$ cat config.mk
export PLATFORM = asap7
export DESIGN_NAME = pe_result_collector
export DESIGN_NICKNAME = d
export VERILOG_FILES = /design/src/rtl/mc_pkg.sv /design/src/rtl/pe_valid_tracker.sv /design/src/rtl/pe_result_collector.sv
export SDC_FILE = /design/constraint.sdc
export NUM_CORES = 1
export LEC_CHECK = 0
export CAP_MARGIN = 25
export CORE_ASPECT_RATIO = 2
export CORE_MARGIN = 2
export CORE_UTILIZATION = 35
export CORNER = TC
export DETAILED_ROUTE_END_ITERATION = 8
export DONT_BUFFER_PORTS = 1
export GPL_TIMING_DRIVEN = 0
export SKIP_LAST_GASP = 1
export SLEW_MARGIN = 20
export SYNTH_ARGS = -nofsm -noshare
export SYNTH_HDL_FRONTEND = slang
export SYNTH_HIERARCHICAL = 1
export SYNTH_MINIMUM_KEEP_SIZE = 0
export SYNTH_SLANG_ARGS = --single-unit
$ cat constraint.sdc
# times in ps, capacitances in fF
create_clock -name CLK -period 940 [get_ports CLK]
set_input_delay 141 -clock CLK [delete_from_list [all_inputs] [get_ports CLK]]
set_output_delay 141 -clock CLK [all_outputs]
set_load 0.5 [all_outputs]
$ cat src/rtl/mc_pkg.sv
// Shared types and defaults for the MC_32 matrix calculator datapath:
// collector state enum, default sizes and a row-packing helper.
package mc_pkg;

    localparam int DATA_W_DEF = 32;
    localparam int N_DEF      = 4;
    localparam int PE_LAT_DEF = 4;

    typedef enum logic {
        FILL  = 1'b0,
        DRAIN = 1'b1
    } collector_state_t;

    // Packs N_DEF elements into one row, element 0 in the MSBs.
    function automatic logic [N_DEF*DATA_W_DEF-1:0] pack_row(
        input logic [DATA_W_DEF-1:0] elems [N_DEF]
    );
        logic [N_DEF*DATA_W_DEF-1:0] row;
        row = '0;
        for (int i = 0; i < N_DEF; i++) begin
            row[(N_DEF-1-i)*DATA_W_DEF +: DATA_W_DEF] = elems[i];
        end
        return row;
    endfunction

endpackage

$ cat src/rtl/pe_valid_tracker.sv
// Counts consecutive enable-high cycles (saturating at PE_LAT) and flags the
// edges on which the PE pipeline output is valid.
module pe_valid_tracker #(
    parameter int PE_LAT = 4
) (
    input  logic CLK,
    input  logic reset,
    input  logic en,
    output logic sample
);

    localparam int CNT_W = $clog2(PE_LAT + 1);

    logic [CNT_W-1:0] run_cnt_reg;
    logic [CNT_W-1:0] run_cnt_next;

    always_comb begin
        run_cnt_next = run_cnt_reg;
        if (!en) begin
            run_cnt_next = '0;
        end else if (run_cnt_reg != CNT_W'(PE_LAT)) begin
            run_cnt_next = run_cnt_reg + 1'b1;
        end
    end

    // The edge completing the PE_LAT-th consecutive high cycle already captures,
    // so the comparison looks at the count including the current cycle.
    assign sample = en && (run_cnt_next == CNT_W'(PE_LAT));

    always_ff @(posedge CLK or posedge reset) begin
        if (reset) begin
            run_cnt_reg <= '0;
        end else begin
            run_cnt_reg <= run_cnt_next;
        end
    end

endmodule

$ cat src/rtl/pe_result_collector.sv
// Captures the PE result stream into an N*N row-major buffer, then drains it one
// packed row per handshake. Optional drop counter: MC_COLLECT_DROPCNT_EN.
module pe_result_collector
    import mc_pkg::*;
#(
    parameter int DATA_W = DATA_W_DEF,
    parameter int N      = N_DEF,
    parameter int PE_LAT = PE_LAT_DEF
) (
    input  logic                  CLK,
    input  logic                  reset,
    input  logic                  pe_en,
    input  logic [DATA_W-1:0]     pe_c,
    output logic                  out_valid,
    input  logic                  out_ready,
    output logic [N*DATA_W-1:0]   out_row,
    output logic [$clog2(N)-1:0]  out_row_idx,
    output logic                  out_last,
    output logic                  busy,
    output logic                  ovf
`ifdef MC_COLLECT_DROPCNT_EN
    ,
    output logic [7:0]            drop_cnt
`endif
);

    localparam int PTR_W = $clog2(N * N);
    localparam int ROW_W = $clog2(N);

    collector_state_t   state_reg;
    logic [PTR_W-1:0]   wr_ptr_reg;
    logic [ROW_W-1:0]   rd_row_reg;
    logic               ovf_reg;
    logic [DATA_W-1:0]  mem_reg [N*N];
    logic [N*DATA_W-1:0] row_packed;
    logic               sample;
    logic               capture;
    logic               drop;

    pe_valid_tracker #(
        .PE_LAT (PE_LAT)
    ) u_tracker (
        .CLK    (CLK),
        .reset  (reset),
        .en     (pe_en),
        .sample (sample)
    );

    assign capture = sample && (state_reg == FILL);
    assign drop    = sample && (state_reg == DRAIN);

    always_ff @(posedge CLK or posedge reset) begin
        if (reset) begin
            state_reg  <= FILL;
            wr_ptr_reg <= '0;
            rd_row_reg <= '0;
            ovf_reg    <= 1'b0;
        end else begin
            case (state_reg)
                FILL: begin
                    if (capture) begin
                        if (wr_ptr_reg == PTR_W'(N*N-1)) begin
                            state_reg  <= DRAIN;
                            wr_ptr_reg <= '0;
                            rd_row_reg <= '0;
                        end else begin
                            wr_ptr_reg <= wr_ptr_reg + 1'b1;
                        end
                    end
                end
                DRAIN: begin
                    if (drop) begin
                        ovf_reg <= 1'b1;
                    end
                    if (out_ready) begin
                        if (rd_row_reg == ROW_W'(N-1)) begin
                            state_reg  <= FILL;
                            rd_row_reg <= '0;
                        end else begin
                            rd_row_reg <= rd_row_reg + 1'b1;
                        end
                    end
                end
                default: state_reg <= FILL;
            endcase
        end
    end

    // Buffer content is don't-care after reset, so it carries no reset.
    always_ff @(posedge CLK) begin
        if (capture) begin
            mem_reg[wr_ptr_reg] <= pe_c;
        end
    end

    generate
        for (genvar gi = 0; gi < N; gi++) begin : g_row
            logic [PTR_W-1:0] rd_idx;
            assign rd_idx = PTR_W'(rd_row_reg) * PTR_W'(N) + PTR_W'(gi);
            assign row_packed[(N-1-gi)*DATA_W +: DATA_W] = mem_reg[rd_idx];
        end
    endgenerate

    assign out_valid   = (state_reg == DRAIN);
    assign busy        = (state_reg == DRAIN);
    assign ovf         = ovf_reg;
    assign out_row_idx = rd_row_reg;
    assign out_last    = out_valid && (rd_row_reg == ROW_W'(N-1));
    assign out_row     = out_valid ? row_packed : '0;

`ifdef MC_COLLECT_DROPCNT_EN
    logic [7:0] drop_cnt_reg;

    always_ff @(posedge CLK or posedge reset) begin
        if (reset) begin
            drop_cnt_reg <= '0;
        end else if (drop && (drop_cnt_reg != 8'hFF)) begin
            drop_cnt_reg <= drop_cnt_reg + 1'b1;
        end
    end

    assign drop_cnt = drop_cnt_reg;
`endif

endmodule

==> flow_summary.ini, run 1 <==
[run_status]
run_status = finished clean

[route]
viasPerCell = 7.807
drt_iter0_drc = 454
wirelength_mm = 11.06
wl_per_cell_um = 3.513
via_count = 24584
drc = 0
firstDrtPassIters = 5
ant_nets = 0

[global_route]
grt_overflow_total = 0
grt.m4_usage_pct = 3.371
grt_max_degree = 28
grt_util_m3_pct = 24.17
use_m2_pct = 17.59
gr-max-usage-layer = M3
track_usage_pct = 9.909
grt_pass1_wl_mm = 14.96
grt_pass1_vias = 21628

[final_layout]
fill_cells = 4886
area_growth_pct = 6.801
antennaDiodeCount = 0
fin_util_pct = 37.72
final_cells = 3149
drive_above_1_share_pct = 28.45
nets = 2838
largest_reg_flops = 512
fin_area_um2 = 374.8

[sta]
tightest_slew_ps = 106.4
final.setup.worst_slack_ps = 394.0
layout_min_cycle_time_ps = 546.0
drv_slew = 0
setup_tns_ps = 0
timing.fmax_ghz = 1.832
hold_viol = 0
setup_viol_count_final = 0
hold_slack_ps = 35.75
rsz0062_at_grt = no
relSlewSlack_pct = 66.76
finalCritPeriodShare_pct = 58.09
finClkSkew_ps = 8.703

[setup_path]
r2r_start = u_tracker/run_cnt_reg[1]
crit_buf_inv = 4
timing.rr.end = busy
crit_type = reg2out
critPathCaptureType = output port
worstPathCellList = BUFx3, INVx1, BUFx2, BUFx2, OA21x2
crit_required_ps = 799
worst_setup_path_start_kind = flip-flop
crit_fanout = 10
crit_path_frequent_cell = BUFx2
slowest_stage = DFFASRHQNx1
regToRegSetupSlack_ps = 557
r2r_cells = 9
critPathArrivalTime_ps = 405
cpPeakStageDelay_ps = 74
cp_top_family = buffers and inverters

[synth]
async_flop_share_pct = 2.103
avgSynthCellArea_um2 = 0.1269
synth.distinct_cells = 31
synthFlopType = DFFHQNx1
synthTopCellsByArea = DFFHQNx1 (43%), NOR2x1 (11%), AO21x1 (10%)
synth.most_common_cell = DFFHQNx1
synthTopCellsByCount = DFFHQNx1 (512), NOR2x1 (448), AO21x1 (420), INVx1 (269), NAND2x1 (259)
synthesis.area_um2 = 350.9
ys_seq_area_share_pct = 43.73
synth.top_cell.area_share_pct = 42.54
yosysWarnings = 33
synth_top_cell_by_area = DFFHQNx1
synth_seq_cells = 523
syn_inst = 2766

[run]
cap_violations = 0

[pwr]
power.leakage_nw = 370.9
power_mw = 2.655
peakVddDrop_uv = 2197
powerDensity_mw_per_mm2 = 7083

[min_path]
min_path_type = in2async

[clock_network]
cts_tree = built
path_clk_slew_ps = 20
ctsResizeCount = 0
postCtsSetupBuffers = 0
htreeDepth = 1
clock_path_buffers = 3
clock_sinks = 523
root_buffer = BUFx16f
cts_buffers = 25
hold_buffers = 0
clk_latency_ps = 86

[placement]
place_inst = 3105
place_ws_ps = 489.3
dpl_cell_area_um2 = 360.9
place_congestion = 0.6057
post-dp-hpwl_mm = 8.431
io_buffers = 0

[die]
rows = 165
dieArea_mm2 = 0.001287
die_w_um = 26.39
dieHeight_um = 48.78
core-area_um2 = 993.6
initial_core_util_pct = 35.32
io_pins = 170
how the worst max path moves through the flow:
stage	slack, ps	cells after the start	to	startpoint
final	394	5	out_row[111]	busy
after global routing	382	5	out_row[111]	busy
after CTS	391	5	out_row[111]	busy
after detailed placement	489	5	out_row[111]	busy
after global placement	490	5	out_row[111]	busy
after floorplan	563	8	mem_reg[2][21]	pe_en
worst reg2reg max path, delay by kind of cell, from the launching register on:
kind / cells / stage delay (ps)
buffers and inverters: 4 / 111
AND/OR/NAND/NOR: 4 / 145
AO/OA/AOI/OAI: 1 / 29
flip-flops: 1 / 74
report_power, final:
part | switching (mW) | internal, mW
clock network | 0.237 | 0.312
registers | 0.151 | 1.03
logic | 0.454 | 0.469
cell usage in the layout, fill, tap and decap left out, types with 2 or more instances in the layout:
cell / n
DFFHQNx1: 512
NOR2x1: 448
AO21x1: 420
INVx1: 269
NAND2x1: 259
OA211x2: 258
BUFx2: 177
OA21x2: 129
AO21x2: 96
AND3x1: 67
BUFx6f: 41
BUFx3: 27
BUFx24: 25
DFFASRHQNx1: 11
TIEHIx1: 11
BUFx12f: 9
AND2x2: 9
AND4x1: 7
BUFx4f: 7
AND5x1: 5
INVx3: 5
OR3x1: 4
AND4x2: 3
BUFx16f: 3
INVx2: 2
XNOR2x2: 2
BUFx10: 2
OR2x2: 2
final cells by class:
class,instances,area (um2),area share (%)
inverters,271,11.88,3.170
multi-input cells,1716,161.8,43.16
well taps,330,9.623,2.567
plain buffers,254,23.74,6.333
clock buffers,37,12.99,3.466
tie cells,11,0.4811,0.1284
flip-flops and latches,523,153.5,40.95
clock inverters,7,0.8602,0.2295
cells by family (layout without fill, tap and decap cells):
group           Yosys count  count (layout)  share of synthesized area [%]
other cells               2              11                        0.02493
xor+xnor                  3               3                         0.1371
flops                   523             523                          43.73
compound gates          906             906                          25.71
simple gates            807             807                          20.25
buf+inv                 525             569                          10.15
layer usage:
layer	vias up	routed length, um
M5	2	345
M3	1293	6171
M2	13997	3488
M1	9120	-
M6	2	0
M7	-	12
M4	170	1046
(Power assumes the default switching activity.)
==> run 2: changes to the inputs <==
- clock period: 940 -> 530 ps (I/O delays scaled with it)
==> flow_summary.ini, run 2 (synthesis gave the netlist of run 1 again) <==
[route]
viasPerCell = 7.841
drt_iter0_drc = 462
ant_nets = 0
wirelength_mm = 11.74
wl_per_cell_um = 3.681
m3_length_mm = 6.522
dr_wl_m4_mm = 1.084
firstDrtPassIters = 5
drc = 0
wl_m2_mm = 3.590
via_count = 24997

[sta]
drv_slew = 0
finClkSkew_ps = 8.699
layout_min_cycle_time_ps = 482.0
timing.fmax_ghz = 2.075
relSlewSlack_pct = 68.88
tightest_slew_ps = 99.57
finalCritPeriodShare_pct = 90.94
hold_slack_ps = 8.706
setup_tns_ps = 0
hold_viol = 0
setup_viol_count_final = 0
rsz0062_at_grt = no

[setup_path]
crit_buf_inv = 4
cpPeakStageDelay_ps = 73
crit_fanout = 10
crit_required_ps = 451
cp_top_family = buffers and inverters
slowest_stage = DFFASRHQNx1
crit_type = reg2out
critPathArrivalTime_ps = 402
regToRegSetupSlack_ps = 147
worst_setup_path_start_kind = flip-flop
critPathCaptureType = output port
crit_path_frequent_cell = BUFx2
worstPathCellList = BUFx3, INVx1, BUFx2, BUFx2, OA21x2

[run_status]
run_status = finished clean

[pwr]
powerDensity_mw_per_mm2 = 12510
peakVddDrop_uv = 3901
power.leakage_nw = 373.5

[clock_network]
root_buffer = BUFx16f
postCtsSetupBuffers = 0
ctsResizeCount = 0
cts_tree = built
hold_buffers = 39
path_clk_slew_ps = 20
clk_latency_ps = 86
cts_buffers = 25
clock_path_buffers = 3
clock_sinks = 523
htreeDepth = 1

[final_layout]
area_growth_pct = 7.612
fin_area_um2 = 377.6
nets = 2877
drive_above_1_share_pct = 29.43
fill_cells = 4920
layout_common_cells = DFFHQNx1 (512), NOR2x1 (448), AO21x1 (420)
antennaDiodeCount = 0
largest_reg_flops = 512
final_cells = 3188
fin_util_pct = 38.01
final_common_cell = DFFHQNx1

[global_route]
grt_max_degree = 28
grt_pass1_vias = 21912
grt_pass1_wl_mm = 15.70
grt_overflow_total = 0
track_usage_pct = 10.53

[run]
cap_violations = 0

[placement]
post-dp-hpwl_mm = 8.431
place_inst = 3105
io_buffers = 0
dpl_cell_area_um2 = 360.9
place_congestion = 0.6057

[die]
dieArea_mm2 = 0.001287
rows = 165
initial_core_util_pct = 35.32
core-area_um2 = 993.6
die_w_um = 26.39
io_pins = 170
dieHeight_um = 48.78

[min_path]
min_path_type = in2reg
[run 2: cell count changes in the layout (fill, tap and decap cells not counted)]
cell	before	now
BUFx2	177	216
[run 2: layout make-up]
class	count	area [um2]	area share [%]
well taps	330	9.623	2.548
clock inverters	7	0.8602	0.2278
clock buffers	37	12.99	3.440
plain buffers	254	23.74	6.285
flip-flops and latches	523	153.5	40.64
tie cells	11	0.4811	0.1274
repair buffers	39	2.843	0.7529
multi-input cells	1716	161.8	42.83
inverters	271	11.88	3.147
[run 2: final timing paths]
kind / start / to / cells after the start
worst max-delay path: busy / out_row[117] / 5
max in group asynchronous: reset / out_row_idx[1] / 2
worst min register to register: mem_reg[14][0] / mem_reg[14][0] / 2
worst min-delay path: pe_c[31] / mem_reg[13][31] / 2
worst max register to register: u_tracker/run_cnt_reg[1] / busy / 9
min in group asynchronous: reset / u_tracker/run_cnt_reg[1] / 3
[run 2: power by group]
| group | internal [mW] | switching [mW] | total (mW) |
|---|---|---|---|
| logic | 0.837 | 0.816 | 1.65 |
| clock network | 0.553 | 0.420 | 0.973 |
| registers | 1.83 | 0.269 | 2.10 |
[run 2: worst register-to-register path: cells and delay by family, from the launching register on]
kind	cells	stage delay (ps)
and+or+nand+nor	4	145
buffers and inverters	4	112
DFF	1	73
AOI/OAI and AO/OA	1	29
[run 2: metal layers]
layer | global-route usage (%) | vias up | part of all wire [%]
M7 | 0 | - | 0.017
M3 | 25.53 | 1481 | 56
M5 | 3.132 | 2 | 4.6
M6 | 0 | 2 | 0
M4 | 3.207 | 219 | 9.2
M2 | 18.50 | 14095 | 31
M1 | - | 9198 | -
[run 2: per-stage QoR]
stage                     setup slack [ps]  power (mW)
after floorplan                      211.2       3.506
after global routing                 33.71       4.832
final                                48.01       4.723
after CTS                            42.98       4.718
after global placement               141.2       3.761
after detailed placement             140.8       3.767
==> run 3: changes to the inputs <==
- CAP_MARGIN: 25 -> not set
- clock period: 530 -> 595 ps (I/O delays scaled with it)
==> flow_summary.ini, run 3 (synthesis gave the netlist of run 1 again) <==
[setup_path]
critPathArrivalTime_ps = 403
critPathCaptureType = output port
crit_type = reg2out
crit_fanout = 10
crit_required_ps = 506
worst_setup_path_start_kind = flip-flop

[clock_network]
htreeDepth = 1
path_clk_slew_ps = 22
cts_tree = built
clk_latency_ps = 86
hold_buffers = 10
clock_sinks = 523
postCtsSetupBuffers = 0
root_buffer = BUFx16f
cts_buffers = 25
ctsResizeCount = 0
clock_path_buffers = 3

[route]
viasPerCell = 7.838
wl_per_cell_um = 3.525
wirelength_mm = 11.14
firstDrtPassIters = 4
ant_nets = 0
m3_length_mm = 6.211
drc = 0
drt_iter0_drc = 455
wl_m2_mm = 3.505
dr_wl_m4_mm = 1.054
via_count = 24761

[pwr]
powerDensity_mw_per_mm2 = 11170
power.leakage_nw = 371.6
peakVddDrop_uv = 3478
power_mw = 4.195

[final_layout]
final_common_cell = DFFHQNx1
area_growth_pct = 7.009
nets = 2848
antennaDiodeCount = 0
layout_common_cells = DFFHQNx1 (512), NOR2x1 (448), AO21x1 (420)
fin_area_um2 = 375.5
drive_above_1_share_pct = 28.70
largest_reg_flops = 512
fill_cells = 4895

[die]
dieArea_mm2 = 0.001287
core-area_um2 = 993.6
dieHeight_um = 48.78
initial_core_util_pct = 35.32
die_w_um = 26.39
io_pins = 170
rows = 165

[global_route]
grt_util_m3_pct = 24.38
grt_pass1_wl_mm = 15.05
grt_pass1_vias = 21677
track_usage_pct = 9.979
use_m2_pct = 17.79
grt_overflow_total = 0
grt_max_degree = 28
grt.m4_usage_pct = 3.311
gr-max-usage-layer = M3

[sta]
finClkSkew_ps = 8.335
tightest_slew_ps = 106.1
relSlewSlack_pct = 66.85
timing.fmax_ghz = 2.033
layout_min_cycle_time_ps = 491.9
setup_tns_ps = 0
hold_slack_ps = 6.198
finalCritPeriodShare_pct = 82.67
setup_viol_count_final = 0
drv_slew = 0
rsz0062_at_grt = no
hold_viol = 0

[placement]
place_congestion = 0.6057
dpl_cell_area_um2 = 360.9
post-dp-hpwl_mm = 8.431
io_buffers = 0

[min_path]
min_path_type = in2reg

[run]
cap_violations = 0

[run_status]
run_status = finished clean
run 3: report_power, final:
part	switching, mW	leakage, nW	internal (mW)
Combinational	0.717	237	0.743
Clock	0.374	21.6	0.492
Sequential	0.239	113	1.63
run 3: metal layers:
metal	vias to the layer above	share of wire, %
M6	2	0
M4	174	9.5
M2	14154	31
M1	9140	-
M7	-	0.11
M3	1289	56
M5	2	3.2
run 3: worst max-delay path, cell delays in order (launching register included):
cell and delay (ps):
DFFASRHQNx1 73, BUFx3 39, INVx1 49, BUFx2 54, BUFx2 48, OA21x2 36
run 3: path summary, 6_finish.rpt:
kind | start | to | slack (ps) | cells past startpoint
max | busy | out_row[111] | 103 | 5
min | pe_c[20] | mem_reg[15][20] | 6 | 1
max reg2reg | u_tracker/run_cnt_reg[1] | busy | 211 | 9
min reg2reg | mem_reg[14][0] | mem_reg[14][0] | 65 | 2
max in group asynchronous | reset | out_row_idx[1] | 535 | 2
min in group asynchronous | reset | u_tracker/run_cnt_reg[1] | 21 | 3
run 3: final cells by class:
cell class / instances / area (um2) / area share, %
inverters: 271 / 11.88 / 3.164
clock buffers: 37 / 12.99 / 3.459
flip-flops and latches: 523 / 153.5 / 40.87
clock inverters: 7 / 0.8602 / 0.2291
well taps: 330 / 9.623 / 2.563
repair buffers: 10 / 0.7290 / 0.1941
plain buffers: 254 / 23.74 / 6.321
multi-input cells: 1716 / 161.8 / 43.07
tie cells: 11 / 0.4811 / 0.1281
run 3: per-stage QoR:
stage / util [%] / instances / worst slack [ps]
finish: 37.80 / 3159 / 103.1
global route: 37.80 / 3159 / 89.10
CTS: 37.80 / 3159 / 98.23
detailed placement: 36.33 / 3105 / 196.0
global placement: 36.33 / 3105 / 196.5
floorplan: - / 2775 / 270.0
